$ cat src/rtl/rw_mlp_feature_sequencer.sv
// Streams 4-bit features into the classifier input vector, holds it for a settle
// window, then captures the classifier result onto a valid/ready output channel.
module rw_mlp_feature_sequencer #(
    parameter int WIDTH_A    = 4,
    parameter int NUM_A      = 11,
    parameter int OUTWIDTH   = 20,
    parameter int SETTLE_CYC = 4,
    parameter int CNT_W      = 16
) (
    input  logic                       clk,
    input  logic                       rst,
    input  logic                       feat_valid,
    output logic                       feat_ready,
    input  logic [WIDTH_A-1:0]         feat_data,
    input  logic                       feat_last,
    output logic [NUM_A*WIDTH_A-1:0]   inp,
    input  logic [OUTWIDTH-1:0]        out_cls,
    output logic                       res_valid,
    input  logic                       res_ready,
    output logic [OUTWIDTH-1:0]        res_data,
    output logic                       frame_err,
    output logic [CNT_W-1:0]           frame_cnt,
    output logic                       busy
);

    localparam int IDX_W = (NUM_A > 1) ? $clog2(NUM_A) : 1;
    localparam int SET_W = (SETTLE_CYC > 1) ? $clog2(SETTLE_CYC) : 1;
    localparam logic [IDX_W-1:0] LAST_IDX   = IDX_W'(NUM_A - 1);
    localparam logic [SET_W-1:0] LAST_SETTLE = SET_W'(SETTLE_CYC - 1);

    typedef enum logic [1:0] {
        S_LOAD   = 2'd0,
        S_SETTLE = 2'd1,
        S_HOLD   = 2'd2
    } state_t;

    state_t                     state_q, state_d;
    logic [IDX_W-1:0]           idx_q, idx_d;
    logic [SET_W-1:0]           settle_q, settle_d;
    logic [NUM_A*WIDTH_A-1:0]   inp_q, inp_d;
    logic [OUTWIDTH-1:0]        res_data_q, res_data_d;
    logic                       res_valid_q, res_valid_d;
    logic                       frame_err_q, frame_err_d;
    logic [CNT_W-1:0]           frame_cnt_q, frame_cnt_d;
    logic                       beat;

    // Handshakes: a transfer happens on a rising edge where valid and ready are
    // both high; a producer holds its payload stable until that edge.
    always_comb begin
        state_d     = state_q;
        idx_d       = idx_q;
        settle_d    = settle_q;
        inp_d       = inp_q;
        res_data_d  = res_data_q;
        res_valid_d = res_valid_q;
        frame_err_d = 1'b0;
        frame_cnt_d = frame_cnt_q;
        feat_ready  = (state_q == S_LOAD);
        busy        = (state_q == S_SETTLE) || (state_q == S_HOLD);
        beat        = feat_valid && feat_ready;

        case (state_q)
            S_LOAD: begin
                if (beat) begin
                    for (int i = 0; i < NUM_A; i++) begin
                        if (idx_q == IDX_W'(i)) begin
                            inp_d[i*WIDTH_A +: WIDTH_A] = feat_data;
                        end
                    end
                    if (idx_q == LAST_IDX) begin
                        // A frame always closes on its last slot; a missing last flag is
                        // flagged but the frame still goes through.
                        idx_d       = '0;
                        settle_d    = '0;
                        state_d     = S_SETTLE;
                        frame_err_d = !feat_last;
                    end else if (feat_last) begin
                        idx_d       = '0;
                        frame_err_d = 1'b1;
                    end else begin
                        idx_d = idx_q + IDX_W'(1);
                    end
                end
            end
            S_SETTLE: begin
                if (settle_q == LAST_SETTLE) begin
                    res_data_d  = out_cls;
                    res_valid_d = 1'b1;
                    state_d     = S_HOLD;
                end else begin
                    settle_d = settle_q + SET_W'(1);
                end
            end
            S_HOLD: begin
                if (res_ready) begin
                    res_valid_d = 1'b0;
                    frame_cnt_d = frame_cnt_q + CNT_W'(1);
                    state_d     = S_LOAD;
                end
            end
            default: begin
                state_d = S_LOAD;
            end
        endcase
    end

    always_ff @(posedge clk) begin
        if (rst) begin
            state_q     <= S_LOAD;
            idx_q       <= '0;
            settle_q    <= '0;
            inp_q       <= '0;
            res_data_q  <= '0;
            res_valid_q <= 1'b0;
            frame_err_q <= 1'b0;
            frame_cnt_q <= '0;
        end else begin
            state_q     <= state_d;
            idx_q       <= idx_d;
            settle_q    <= settle_d;
            inp_q       <= inp_d;
            res_data_q  <= res_data_d;
            res_valid_q <= res_valid_d;
            frame_err_q <= frame_err_d;
            frame_cnt_q <= frame_cnt_d;
        end
    end

    assign inp       = inp_q;
    assign res_data  = res_data_q;
    assign res_valid = res_valid_q;
    assign frame_err = frame_err_q;
    assign frame_cnt = frame_cnt_q;

endmodule

$ cat config.mk
export PLATFORM = ihp-sg13g2
export DESIGN_NAME = rw_mlp_feature_sequencer
export DESIGN_NICKNAME = d
export VERILOG_FILES = /design/src/rtl/rw_mlp_feature_sequencer.sv
export SDC_FILE = /design/constraint.sdc
export NUM_CORES = 1
export LEC_CHECK = 0
export CAP_MARGIN = 25
export CELL_PAD_IN_SITES_DETAIL_PLACEMENT = 1
export CELL_PAD_IN_SITES_GLOBAL_PLACEMENT = 2
export CORE_ASPECT_RATIO = 2
export CORE_MARGIN = 24
export CORE_UTILIZATION = 44
export DETAILED_ROUTE_END_ITERATION = 12
export DONT_BUFFER_PORTS = 1
export HOLD_SLACK_MARGIN = 0.12
export PLACE_DENSITY = 0.87
export RECOVER_POWER = 100
export SYNTH_ARGS = -nofsm -noshare
export SYNTH_HDL_FRONTEND = slang
export SYNTH_SLANG_ARGS = --single-unit
$ cat constraint.sdc
create_clock -name clk -period 1.8 [get_ports clk]
set_input_delay 0.36 -clock clk [delete_from_list [all_inputs] [get_ports clk]]
set_output_delay 0.36 -clock clk [all_outputs]
set_load 0.01 [all_outputs]
# [Word-level counts from Yosys, hierarchy flattened]
# Cells that the tools add are included.
[totals] ff_bits=90 inputBits=29 output_inout_bits=84 wordCells=82
[op_classes] add_sub_neg=3 eq_ne=18 mux=16 bitwise=2 reduce_logical=25
[op_table] operator="AND reduction 3 bit" count=12
[op_table] operator="adder 16 x 1 -> 16 bit, second input constant" count=1
[op_table] operator="equality test 4 x 3 -> 1 bit, second input constant" count=4
[op_table] operator="two-way mux 2 bit" count=7
[op_table] operator="equality test 4 bit, second input constant" count=3
[op_table] operator="equality test 4 x 2 -> 1 bit, second input constant" count=2
[op_table] operator="two-way mux 4 bit" count=2
[op_table] operator="AND reduction 4 bit" count=2
[op_table] operator="!= test 2 x 1 -> 1 bit, second input constant" count=3
[op_table] operator="one-hot mux 2 bit (3 select lines)" count=1
[op_table] operator="AND reduction 2 bit" count=3
[op_table] operator="adder 4 x 1 -> 4 bit, second input constant" count=1
[op_table] operator="equality test 2 bit, second input constant" count=2
[op_table] operator="equality test 4 x 1 -> 1 bit, second input constant" count=1
[op_table] operator="logical NOT 4 bit" count=1
[op_table] operator="two-way mux 1 bit" count=4
[op_table] operator="!= test 2 bit, second input constant" count=2
[op_table] operator="one-hot mux 2 bit (2 select lines)" count=1
[op_table] operator="nonzero test 2 bit" count=2
[op_table] operator="OR reduction 3 bit" count=1
[op_table] operator="adder 2 x 1 -> 2 bit, second input constant" count=1
[op_table] operator="equality test 2 x 1 -> 1 bit, second input constant" count=1
[op_table] operator="logical NOT 2 bit" count=1
[op_table] operator="inverter 1 bit" count=2
[op_table] operator="other kinds (4)" count=4

# [Logic depth before layout (Yosys ltp)]
# Gate-level depths: netlist of the first run.
[logic_depth] word_depth=4 ltp_mapped=6 depth_no_buf=4

# [Worst setup path after synthesis of the first run]
# No wires, ideal clock.
[synth_path] path_kind="input to register" from="input res_ready" to="register frame_cnt_q[13], in the netlist frame_cnt[13]" setup_time_ps=126 arrival_time_ps=1042 t_required_ps=1674 path_slack_ps=632 stages=5 n_path_buf=1 cell_sequence="and4_1 > nand4_1 > buf_2 > or3_1 > a21oi_1"
[synth_between] elab_chain_len=1
[synth_lines] element="start, declared" line="19" rtl="input logic res_ready,"
[synth_lines] element="AND reduction 2 bit (no line)"
[synth_lines] element="end signal, assigned" line="125" rtl="frame_cnt_q <= frame_cnt_d;"
[synth_lines] element="end, declared" line="44" rtl="logic [CNT_W-1:0] frame_cnt_q, frame_cnt_d;"
# No other way between the ends.
# A chain may end at the register's enable or synchronous reset.

# [Worst setup path after layout of the first run]
[layout_path] from="register state_q[1]" to="register inp_q[13], in the netlist inp[13]"
[layout_between] elab_chain_len=3
[layout_lines] element="start, declared" line="37" rtl="state_t state_q, state_d;"
[layout_lines] element="start signal, assigned" line="118" rtl="state_q <= state_d;"
[layout_lines] element="logical NOT 2 bit (*)" line="58" rtl="feat_ready = (state_q == S_LOAD);"
[layout_lines] element="net feat_ready" line="13" rtl="output logic feat_ready,"
[layout_lines] element="logical AND 1 bit" line="60" rtl="beat = feat_valid && feat_ready;"
[layout_lines] element="AND reduction 3 bit (no line) (*)"
[layout_lines] element="end signal, assigned" line="121" rtl="inp_q <= inp_d;"
[layout_lines] element="end, declared" line="40" rtl="logic [NUM_A*WIDTH_A-1:0] inp_q, inp_d;"
# Mark *: on every way through the listed nets, which the timed path passes. The rest lies on a longest branch.

==> results of run 1 <==
[metal layers]
layer	up-vias	GRT usage [%]	routed length, um
Metal5	-	0	0
Metal4	0	0	59
Metal3	12	9.96	6670
Metal2	1275	18.9	9180
Metal1	1505	-	-
[per-stage QoR]
stage                     util [%]  power (mW)
after floorplan                  -        2.84
after global placement        47.8        2.82
after detailed placement      47.8        2.82
after CTS                     52.5        4.79
after global routing          52.4        4.88
final                         52.4        4.76
[placed cells by master, fill, tap and decap left out]
master | synthesis | routed
dfrbpq_1 | 90 | 90
tiehi | 1 | 90
nand2_1 | 57 | 57
nor2b_1 | 43 | 46
mux2_1 | 42 | 42
a21oi_1 | 37 | 37
buf_16 | 0 | 16
nor2_1 | 14 | 15
nand4_1 | 14 | 14
inv_1 | 6 | 12
buf_1 | 17 | 11
o21ai_1 | 9 | 9
nor3_1 | 8 | 8
nand3_1 | 8 | 8
xnor2_1 | 7 | 7
and2_1 | 5 | 5
or3_1 | 5 | 5
nand2b_1 | 4 | 4
xor2_1 | 4 | 4
and4_1 | 3 | 3
nor2b_2 | 5 | 2
and3_1 | 2 | 2
or2_1 | 1 | 1
a21o_1 | 1 | 1
nand3b_1 | 1 | 1
buf_8 | 5 | 1
[cells in the mapped netlist]
cell type,count,area [sq um]
nand2b_1,4,36.3
dfrbpq_1,90,4410
inv_1,6,32.7
buf_2,2,18.1
a21o_1,1,12.7
nand2_1,57,414
nor2b_2,5,63.5
tiehi,1,7.26
nor2b_1,43,390
or2_1,1,9.07
xor2_1,4,58.1
nor2_2,1,10.9
or3_1,5,63.5
mux2_1,42,762
nor3_1,8,72.6
buf_8,5,118
and3_1,2,25.4
and2_1,5,45.4
nand4_1,14,152
o21ai_1,9,81.6
nand3_1,8,72.6
a21oi_1,37,336
nor2_1,14,102
xnor2_1,7,102
nand3b_1,1,12.7
buf_1,17,123
and4_1,3,43.5
[flip-flops by register name, summed over array words and instances (netlist names)]
register / count
frame_err: 1
frame_cnt: 16
inp: 44
settle_q: 2
res_data: 20
idx_q: 4
res_valid: 1
state_q: 2
[worst max-delay path: cells and delay by family (launching register included)]
family,cells,cell delay [ps]
simple gates,3,660
buf+inv,1,250
mux,1,210
flops,1,200
[cells by family (layout without fill, tap and decap cells)]
| family | after synthesis | in the layout | share of synthesized area (%) |
|---|---|---|---|
| AO/OA/AOI/OAI | 47 | 47 | 5.68 |
| buffers and inverters | 30 | 40 | 3.86 |
| flip-flops | 90 | 90 | 58.2 |
| XOR/XNOR | 11 | 11 | 2.11 |
| AND/OR/NAND/NOR | 171 | 171 | 20.0 |
| multiplexers | 42 | 42 | 10.1 |
| other | 1 | 90 | 0.0958 |
[power groups by stage]
stage / Sequential (mW) / Combinational (mW) / Clock [mW]
finish: 2.74 / 0.0626 / 1.96
global route: 2.74 / 0.0717 / 2.08
CTS: 2.74 / 0.0591 / 1.99
detailed placement: 2.76 / 0.0589 / 0
global placement: 2.76 / 0.0576 / 0
floorplan: 2.76 / 0.0827 / 0
[worst max-delay path by stage]
stage	startpoint	endpoint	slack [ps]	cells past startpoint
2_1_floorplan	res_ready	frame_cnt[13]	630	5
3_3_place_gp	res_ready	frame_cnt[13]	460	6
3_5_place_dp	res_ready	frame_cnt[13]	380	6
4_1_cts	state_q[0]	inp[9]	420	5
5_1_grt	state_q[1]	inp[8]	220	5
6_report	state_q[1]	inp[13]	350	5
[final cells by class]
cell class / count / area, sq um
fill: 1085 / 8000
sequential: 90 / 4410
multi-input combinational: 271 / 2850
clock buffer: 17 / 749
tie: 90 / 653
timing repair buffer: 11 / 79.8
clock inverter: 6 / 32.7
inverter: 6 / 32.7
==> results_dict.tcl, run 1 <==
set metrics [dict create \
    htreeDepth 4 \
    std_cell_rows 48 \
    grt_pass1_wl_um 24200 \
    grt-ovfl-total 0 \
    worst_slew_pin_slew_ps 480 \
    crit_arrival_ps 1620 \
    avgSynthCellArea_sq_um 19.3 \
    cts_hold_buf 0 \
    ys.warnings.count 1 \
    placed_area_sq_um 8040 \
    num_vias 2792 \
    p_comb_share_pct 1.3 \
    r2r-end "inp[13]" \
    rsz0062_at_grt "false" \
    fin_worst_skew_ps 4.88 \
    diodes 0 \
    ant_nets 0 \
    status "finished with violations" \
    drt_wl_total_um 15900 \
    fp.coreArea_sq_um 16800 \
    grt_max_degree 91 \
    cts.sinks 90 \
    drtIter0Drc 98 \
    cts_tree "done" \
    cp-end-kind "flop" \
    required_ps 1970 \
    die_y_um 234 \
    die_x_um 141 \
    reg2reg_depth 5 \
    power_frac_clock_pct 41.1 \
    crit_slowest_cell "nand4_1" \
    ys_ff_latch 90 \
    cts-root-buf "buf_8" \
    fin_cells 491 \
    cts.reportedPaths.clkPinSlew_ps 30 \
    drive_above_1_share_pct 3.87 \
    leakagePower_nw 502 \
    post-place-ws_ps 381 \
    syn_area_sq_um 7570 \
    antenna_found_initial 0 \
    grt_util_all_layers_pct 6.97 \
    path_cells "nor2_1 -> buf_1 -> nand4_1 -> mux2_1 -> nor2b_1" \
    dp_hpwl_um 12400 \
    syn_to_final_growth_pct 16.3 \
    cp_max_fo 8 \
    hp-class "primary input to flop" \
    drv_fanout 1 \
    drv_cap 0 \
    power.switching_uw 666 \
    start_util_pct 45.1 \
    dp.cells 468 \
    synth_cell_types 27 \
    setup_violations 0 \
    first_global_vias 3011 \
    ir_drop_mv 3.61 \
    seqPwrFrac_pct 57.6 \
    failed_checks "max-fanout violations" \
    worstSetupPathType "flop to flop" \
    min_from "rst" \
    gp_congestion 0.559 \
    tns_ps 0 \
    drt-pass1-iter-count 4 \
    fmax_mhz 691 \
    r2r_start "state_q[1]" \
    hold_viol 0 \
    synth-seq-area-share_pct 58.2 \
    cts_made_buffers 17 \
    clockBufferDepth 2 \
    ios 113 \
    design_area_sq_um 8810 \
    fin_nets 516 \
    holdWs_ps 125 \
    finalCritPeriodShare_pct 80.4 \
    wl_per_cell_um 32.4 \
    crit_path_max_incr_delay_ps 380 \
    viasPerCell 5.69 \
    tapCellCount 0 \
    drv_slew 0 \
    holdPathStages 1 \
    cts_setup_buffers 0 \
    die_area_sq_um 32900 \
    numPortBuffers 0 \
    syn-instance-count 392 \
    critPathLaunchType "flop" \
    r2r_slack_ps 350 \
    worstSkewPairLatency_ps 300 \
    drc 0 \
    sw_frac_of_total_pct 14.0 \
    final.setup.worst_slack_ps 353 \
    p_per_area_nw_per_um2 540 \
    cts_repair_resize_count 0 \
    min_period_ps 1450 \
    p_int_mw 4.09 \
    holdPathEnd "res_data[4]" \
    maxSlewHeadroom_pct 80.9 \
]
No activity file was read; power rests on OpenSTA's default activity.
==> run 2, diff against run 1 <==
--- a/config.mk
+++ b/config.mk
@@ -10,11 +10,11 @@
 export CELL_PAD_IN_SITES_GLOBAL_PLACEMENT = 2
 export CORE_ASPECT_RATIO = 2
 export CORE_MARGIN = 24
-export CORE_UTILIZATION = 44
+export CORE_UTILIZATION = 41
 export DETAILED_ROUTE_END_ITERATION = 12
 export DONT_BUFFER_PORTS = 1
 export HOLD_SLACK_MARGIN = 0.12
-export PLACE_DENSITY = 0.87
+export PLACE_DENSITY = 0.82
 export RECOVER_POWER = 100
 export SYNTH_ARGS = -nofsm -noshare
 export SYNTH_HDL_FRONTEND = slang
==> constraint.sdc (replaced) <==
create_clock -name clk -period 1.5 [get_ports clk]
set_input_delay 0.3 -clock clk [delete_from_list [all_inputs] [get_ports clk]]
set_output_delay 0.3 -clock clk [all_outputs]
set_load 0.01 [all_outputs]
==> results_dict.tcl, run 2 (same netlist as run 1, synthesis figures left out) <==
set metrics [dict create \
    fin_worst_skew_ps 8.89 \
    drv_fanout 1 \
    viasPerCell 5.59 \
    grt_pass1_wl_um 26200 \
    numPortBuffers 0 \
    path_buf_inv 2 \
    wl_metal4_um 128 \
    wl_per_cell_um 32.9 \
    grt_max_degree 49 \
    rsz0062_at_grt "false" \
    fin_cells 545 \
    holdPathEnd "inp[41]" \
    status "finished with violations" \
    critPathLaunchType "flop" \
    hp-class "primary input to flop" \
    r2r_slack_ps 130 \
    crit_family "simple AND/OR/NAND/NOR gates" \
    path_cells "nor2_2 -> buf_2 -> nand4_1 -> buf_1 -> mux2_1 -> nor2b_1" \
    cts.sinks 90 \
    tapCellCount 0 \
    drv_cap 0 \
    worst_slew_pin_slew_ps 348 \
    std_cell_rows 50 \
    p_per_area_nw_per_um2 614 \
    setup_violations 0 \
    ir_drop_mv 6.35 \
    fill_cells 1178 \
    diodes 0 \
    drc 0 \
    die_y_um 240 \
    layout_common_cells "90 x dfrbpq_1, 90 x tiehi, 57 x nand2_1" \
    failed_checks "max-fanout violations" \
    gp_congestion 0.539 \
    multi_input_area_sq_um 2850 \
    maxSlewHeadroom_pct 86.1 \
    hold_viol 0 \
    finalCoreUtilization_pct 52.0 \
    crit_arrival_ps 1530 \
    r2r_start "state_q[1]" \
    ant_nets 0 \
    worstSkewPairLatency_ps 300 \
    fin_nets 570 \
    holdPathStages 2 \
    first_global_vias 3221 \
    tns_ps 0 \
    drv_slew 0 \
    cts.reportedPaths.clkPinSlew_ps 30 \
    syn_to_final_growth_pct 24.6 \
    ff_latch_area_sq_um 4410 \
    ios 113 \
    grt-ovfl-total 0 \
    drtIter0Drc 120 \
    holdWs_ps 123 \
    cp_max_fo 8 \
    metal2_length_um 10500 \
    drt_wl_total_um 17900 \
    htreeDepth 4 \
    min_period_ps 1370 \
    die_area_sq_um 34600 \
    num_vias 3045 \
    drt-pass1-iter-count 4 \
    largest_reg_flops 44 \
    fp.coreArea_sq_um 18100 \
    fmax_mhz 732 \
    dp.cells 481 \
    required_ps 1670 \
    cp-end-kind "flop" \
    crit_path_max_incr_delay_ps 250 \
    finalCritPeriodShare_pct 91.1 \
    leakagePower_nw 550 \
    min_from "feat_data[1]" \
    design_area_sq_um 9430 \
    cts_made_buffers 17 \
    grt_util_all_layers_pct 7.03 \
    reg2reg_depth 6 \
    dp_hpwl_um 12800 \
    drive_above_1_share_pct 4.04 \
    r2r-end "inp[22]" \
    start_util_pct 41.7 \
    placed_area_sq_um 8140 \
    crit_slowest_cell "nand4_1" \
    worstSetupPathType "flop to flop" \
    cts-root-buf "buf_8" \
    clockBufferDepth 2 \
    wl_metal3_um 7350 \
    antenna_found_initial 0 \
    cts_tree "done" \
    die_x_um 144 \
]
run 2: changes by cell type in the layout (fill, tap and decap cells not counted):
cell,delta
buf_1,+27
buf_2,+2
dlygate4sd3_1,+25
nor2_1,-1
nor2_2,+1
run 2: worst register-to-register path: stages (launching register included):
cell	delay [ps]
dfrbpq_1	220
nor2_2	180
buf_2	170
nand4_1	250
buf_1	160
mux2_1	150
nor2b_1	100
run 2: final cells by class:
type | count | area share [%]
clock inverter | 6 | 0.346
tie | 90 | 6.92
multi-input combinational | 271 | 30.3
clock buffer | 17 | 7.94
sequential | 90 | 46.7
timing repair buffer | 65 | 7.44
inverter | 6 | 0.346
run 2: power breakdown:
part           internal, mW  total, mW  switching (mW)
logic                0.0714      0.153          0.0811
registers              3.27       3.28          0.0135
clock network          1.61       2.36           0.748
total                  4.95       5.79           0.843
run 2: metrics by stage:
stage / worst slack, ps / power [mW]
after floorplan: 392 / 3.41
after global placement: 158 / 3.38
after detailed placement: 141 / 3.39
after CTS: 77.9 / 5.82
final: 134 / 5.79
after global routing: 8.45 / 5.94
run 2: how the worst max path moves through the flow:
stage               startpoint       endpoint  slack (ps)  depth (start not counted)
floorplan            res_ready  frame_cnt[13]         390                          5
global placement    state_q[1]        inp[20]         160                          6
detailed placement  state_q[1]        inp[22]         140                          6
CTS                 state_q[1]        inp[22]          80                          6
global route        state_q[0]   res_data[15]           8                          5
finish              state_q[1]        inp[22]         130                          6
run 2: per-layer routing:
| metal | up-vias | global-route usage, % | part of all wire (%) |
|---|---|---|---|
| Metal1 | 1616 | - | - |
| Metal4 | 0 | 0 | 0.71 |
| Metal5 | - | 0 | 0 |
| Metal3 | 16 | 10.0 | 41 |
| Metal2 | 1413 | 19.2 | 58 |
run 2: timing repair:
action / CTS / global route
gates resized for setup: 0 / 1
setup endpoints to repair: 0 / 2
hold buffers: 23 / 2
setup buffers: 0 / 2
hold endpoints to repair: 63 / 2
==> run 3, diff against run 2 <==
--- a/config.mk
+++ b/config.mk
@@ -10,11 +10,11 @@
 export CELL_PAD_IN_SITES_GLOBAL_PLACEMENT = 2
 export CORE_ASPECT_RATIO = 2
 export CORE_MARGIN = 24
-export CORE_UTILIZATION = 41
+export CORE_UTILIZATION = 37
 export DETAILED_ROUTE_END_ITERATION = 12
 export DONT_BUFFER_PORTS = 1
 export HOLD_SLACK_MARGIN = 0.12
-export PLACE_DENSITY = 0.82
+export PLACE_DENSITY = 0.78
 export RECOVER_POWER = 100
 export SYNTH_ARGS = -nofsm -noshare
 export SYNTH_HDL_FRONTEND = slang
==> constraint.sdc (replaced) <==
create_clock -name clk -period 1.2 [get_ports clk]
set_input_delay 0.24 -clock clk [delete_from_list [all_inputs] [get_ports clk]]
set_output_delay 0.24 -clock clk [all_outputs]
set_load 0.01 [all_outputs]
==> results_dict.tcl, run 3 (same netlist as run 1, synthesis figures left out) <==
set metrics [dict create \
    start_util_pct 38.2 \
    htreeDepth 4 \
    dp.cells 496 \
    cts-root-buf "buf_8" \
    fin_worst_skew_ps 7.73 \
    clockBufferDepth 2 \
    die_area_sq_um 37300 \
    wl_per_cell_um 31.6 \
    antenna_found_initial 0 \
    syn_to_final_growth_pct 27.3 \
    setup_violations 0 \
    failed_checks "max-fanout violations" \
    grt-ovfl-total 0 \
    cp-end-kind "flop" \
    hold_viol 0 \
    hp-class "primary input to flop" \
    metal2_length_um 9970 \
    reg2reg_depth 6 \
    drv_slew 0 \
    critPathLaunchType "flop" \
    viasPerCell 5.51 \
    cts_tree "done" \
    wl_metal3_um 7490 \
    seqPwrFrac_pct 56.5 \
    cts_made_buffers 17 \
    min_period_ps 1120 \
    grt_max_degree 91 \
    p_total_mw 7.26 \
    largest_reg_flops 44 \
    finalCritPeriodShare_pct 93.4 \
    cp_max_fo 5 \
    drc 0 \
    p_comb_share_pct 2.8 \
    p_int_mw 6.20 \
    crit_slowest_cell "dfrbpq_1" \
    power.switching_mw 1.07 \
    drt_wl_total_um 17600 \
    p_per_area_nw_per_um2 753 \
    gp_congestion 0.553 \
    placed_area_sq_um 8270 \
    drt-pass1-iter-count 4 \
    crit_arrival_ps 1300 \
    grt_pass1_wl_um 25400 \
    leakagePower_nw 644 \
    crit_path_max_incr_delay_ps 230 \
    diodes 0 \
    status "finished with violations" \
    worstSkewPairLatency_ps 300 \
    layout_commonest_cell "tiehi" \
    ant_nets 0 \
    holdPathStages 2 \
    worst_slew_pin_slew_ps 305 \
    sw_frac_of_total_pct 14.7 \
    required_ps 1380 \
    path_buf_inv 2 \
    dp_hpwl_um 12800 \
    drtIter0Drc 165 \
    crit_cells 6 \
    ir_drop_mv 9.92 \
    crit_family "simple AND/OR/NAND/NOR gates" \
    layout_common_cells "90 x tiehi, 88 x dfrbpq_1, 57 x nand2_1" \
    grt_util_all_layers_pct 6.46 \
    first_global_vias 3198 \
    fin_nets 580 \
    cts.sinks 90 \
    drv_fanout 3 \
    num_vias 3056 \
    finalCoreUtilization_pct 48.7 \
    cts.reportedPaths.clkPinSlew_ps 30 \
    path_cells "nor2b_2 -> buf_1 -> nand4_1 -> buf_2 -> nand2_1 -> a21oi_1" \
    fmax_mhz 893 \
    maxSlewHeadroom_pct 87.8 \
    tapCellCount 0 \
    ios 113 \
    die_y_um 250 \
    std_cell_rows 52 \
    design_area_sq_um 9640 \
    fin_cells 555 \
    die_x_um 149 \
    fp.coreArea_sq_um 19800 \
    wl_metal4_um 102 \
    power_frac_clock_pct 40.8 \
    drive_above_1_share_pct 7.75 \
    numPortBuffers 0 \
    drv_cap 0 \
    worstSetupPathType "flop to flop" \
]
run 3: changes by cell type in the layout (fill, tap and decap cells not counted):
cell,change
dfrbpq_2,+2
dfrbpq_1,-2
buf_16,+1
dlygate4sd3_1,+4
buf_2,+9
buf_4,+3
nor2b_1,-4
nor2_1,-2
buf_1,-7
nor2b_2,+4
nor2_2,+2
run 3: per-layer routing:
| metal | part of all wire (%) | track usage (%) | vias up |
|---|---|---|---|
| Metal1 | - | - | 1628 |
| Metal2 | 57 | 17.2 | 1409 |
| Metal3 | 43 | 9.44 | 19 |
| Metal4 | 0.58 | 0 | 0 |
| Metal5 | 0 | 0 | - |
run 3: what timing repair did:
action,in CTS,in global routing
setup buffers,0,6
endpoints found under the setup margin,1,28
hold endpoints to repair,86,82
pin swaps,2,4
gates resized for setup,3,7
hold buffers,15,15
run 3: power by group through the flow:
stage	clock [mW]	sequential [mW]	combinational [mW]
finish	2.96	4.10	0.200
global route	3.13	4.10	0.221
floorplan	0	4.13	0.124
detailed placement	0	4.14	0.0936
global placement	0	4.14	0.0921
CTS	3.02	4.10	0.128
run 3: worst reg2reg max path, stage by stage, from the launching register on:
cell and delay, ps:
dfrbpq_1 230, nor2b_2 170, buf_1 150, nand4_1 190
buf_2 140, nand2_1 50, a21oi_1 70
run 3: final cells by class:
cell class	instances	area, sq um
flip-flops and latches	90	4410
repair buffers	75	887
inverters	6	32.7
tie cells	90	653
clock buffers	17	749
multi-input cells	271	2880
clock inverters	6	32.7
fillers	1303	10200
run 3: path summary, 6_finish.rpt:
path | startpoint | end | slack [ps]
worst min register to register | state_q[1] | state_q[0] | 300
worst max-delay path | idx_q[3] | inp[42] | 80
worst max register to register | idx_q[3] | inp[42] | 80
worst min-delay path | res_ready | state_q[1] | 120
run 3: stage by stage:
stage / TNS (ps) / hold slack [ps] / setup WS, ps
final: 0 / 120 / 79.8
after global routing: -12.2 / 121 / -12.2
after detailed placement: -0.355 / 315 / -0.355
after floorplan: 0 / 288 / 139
after global placement: 0 / 304 / 33.3
after CTS: 0 / 13.2 / 7.89
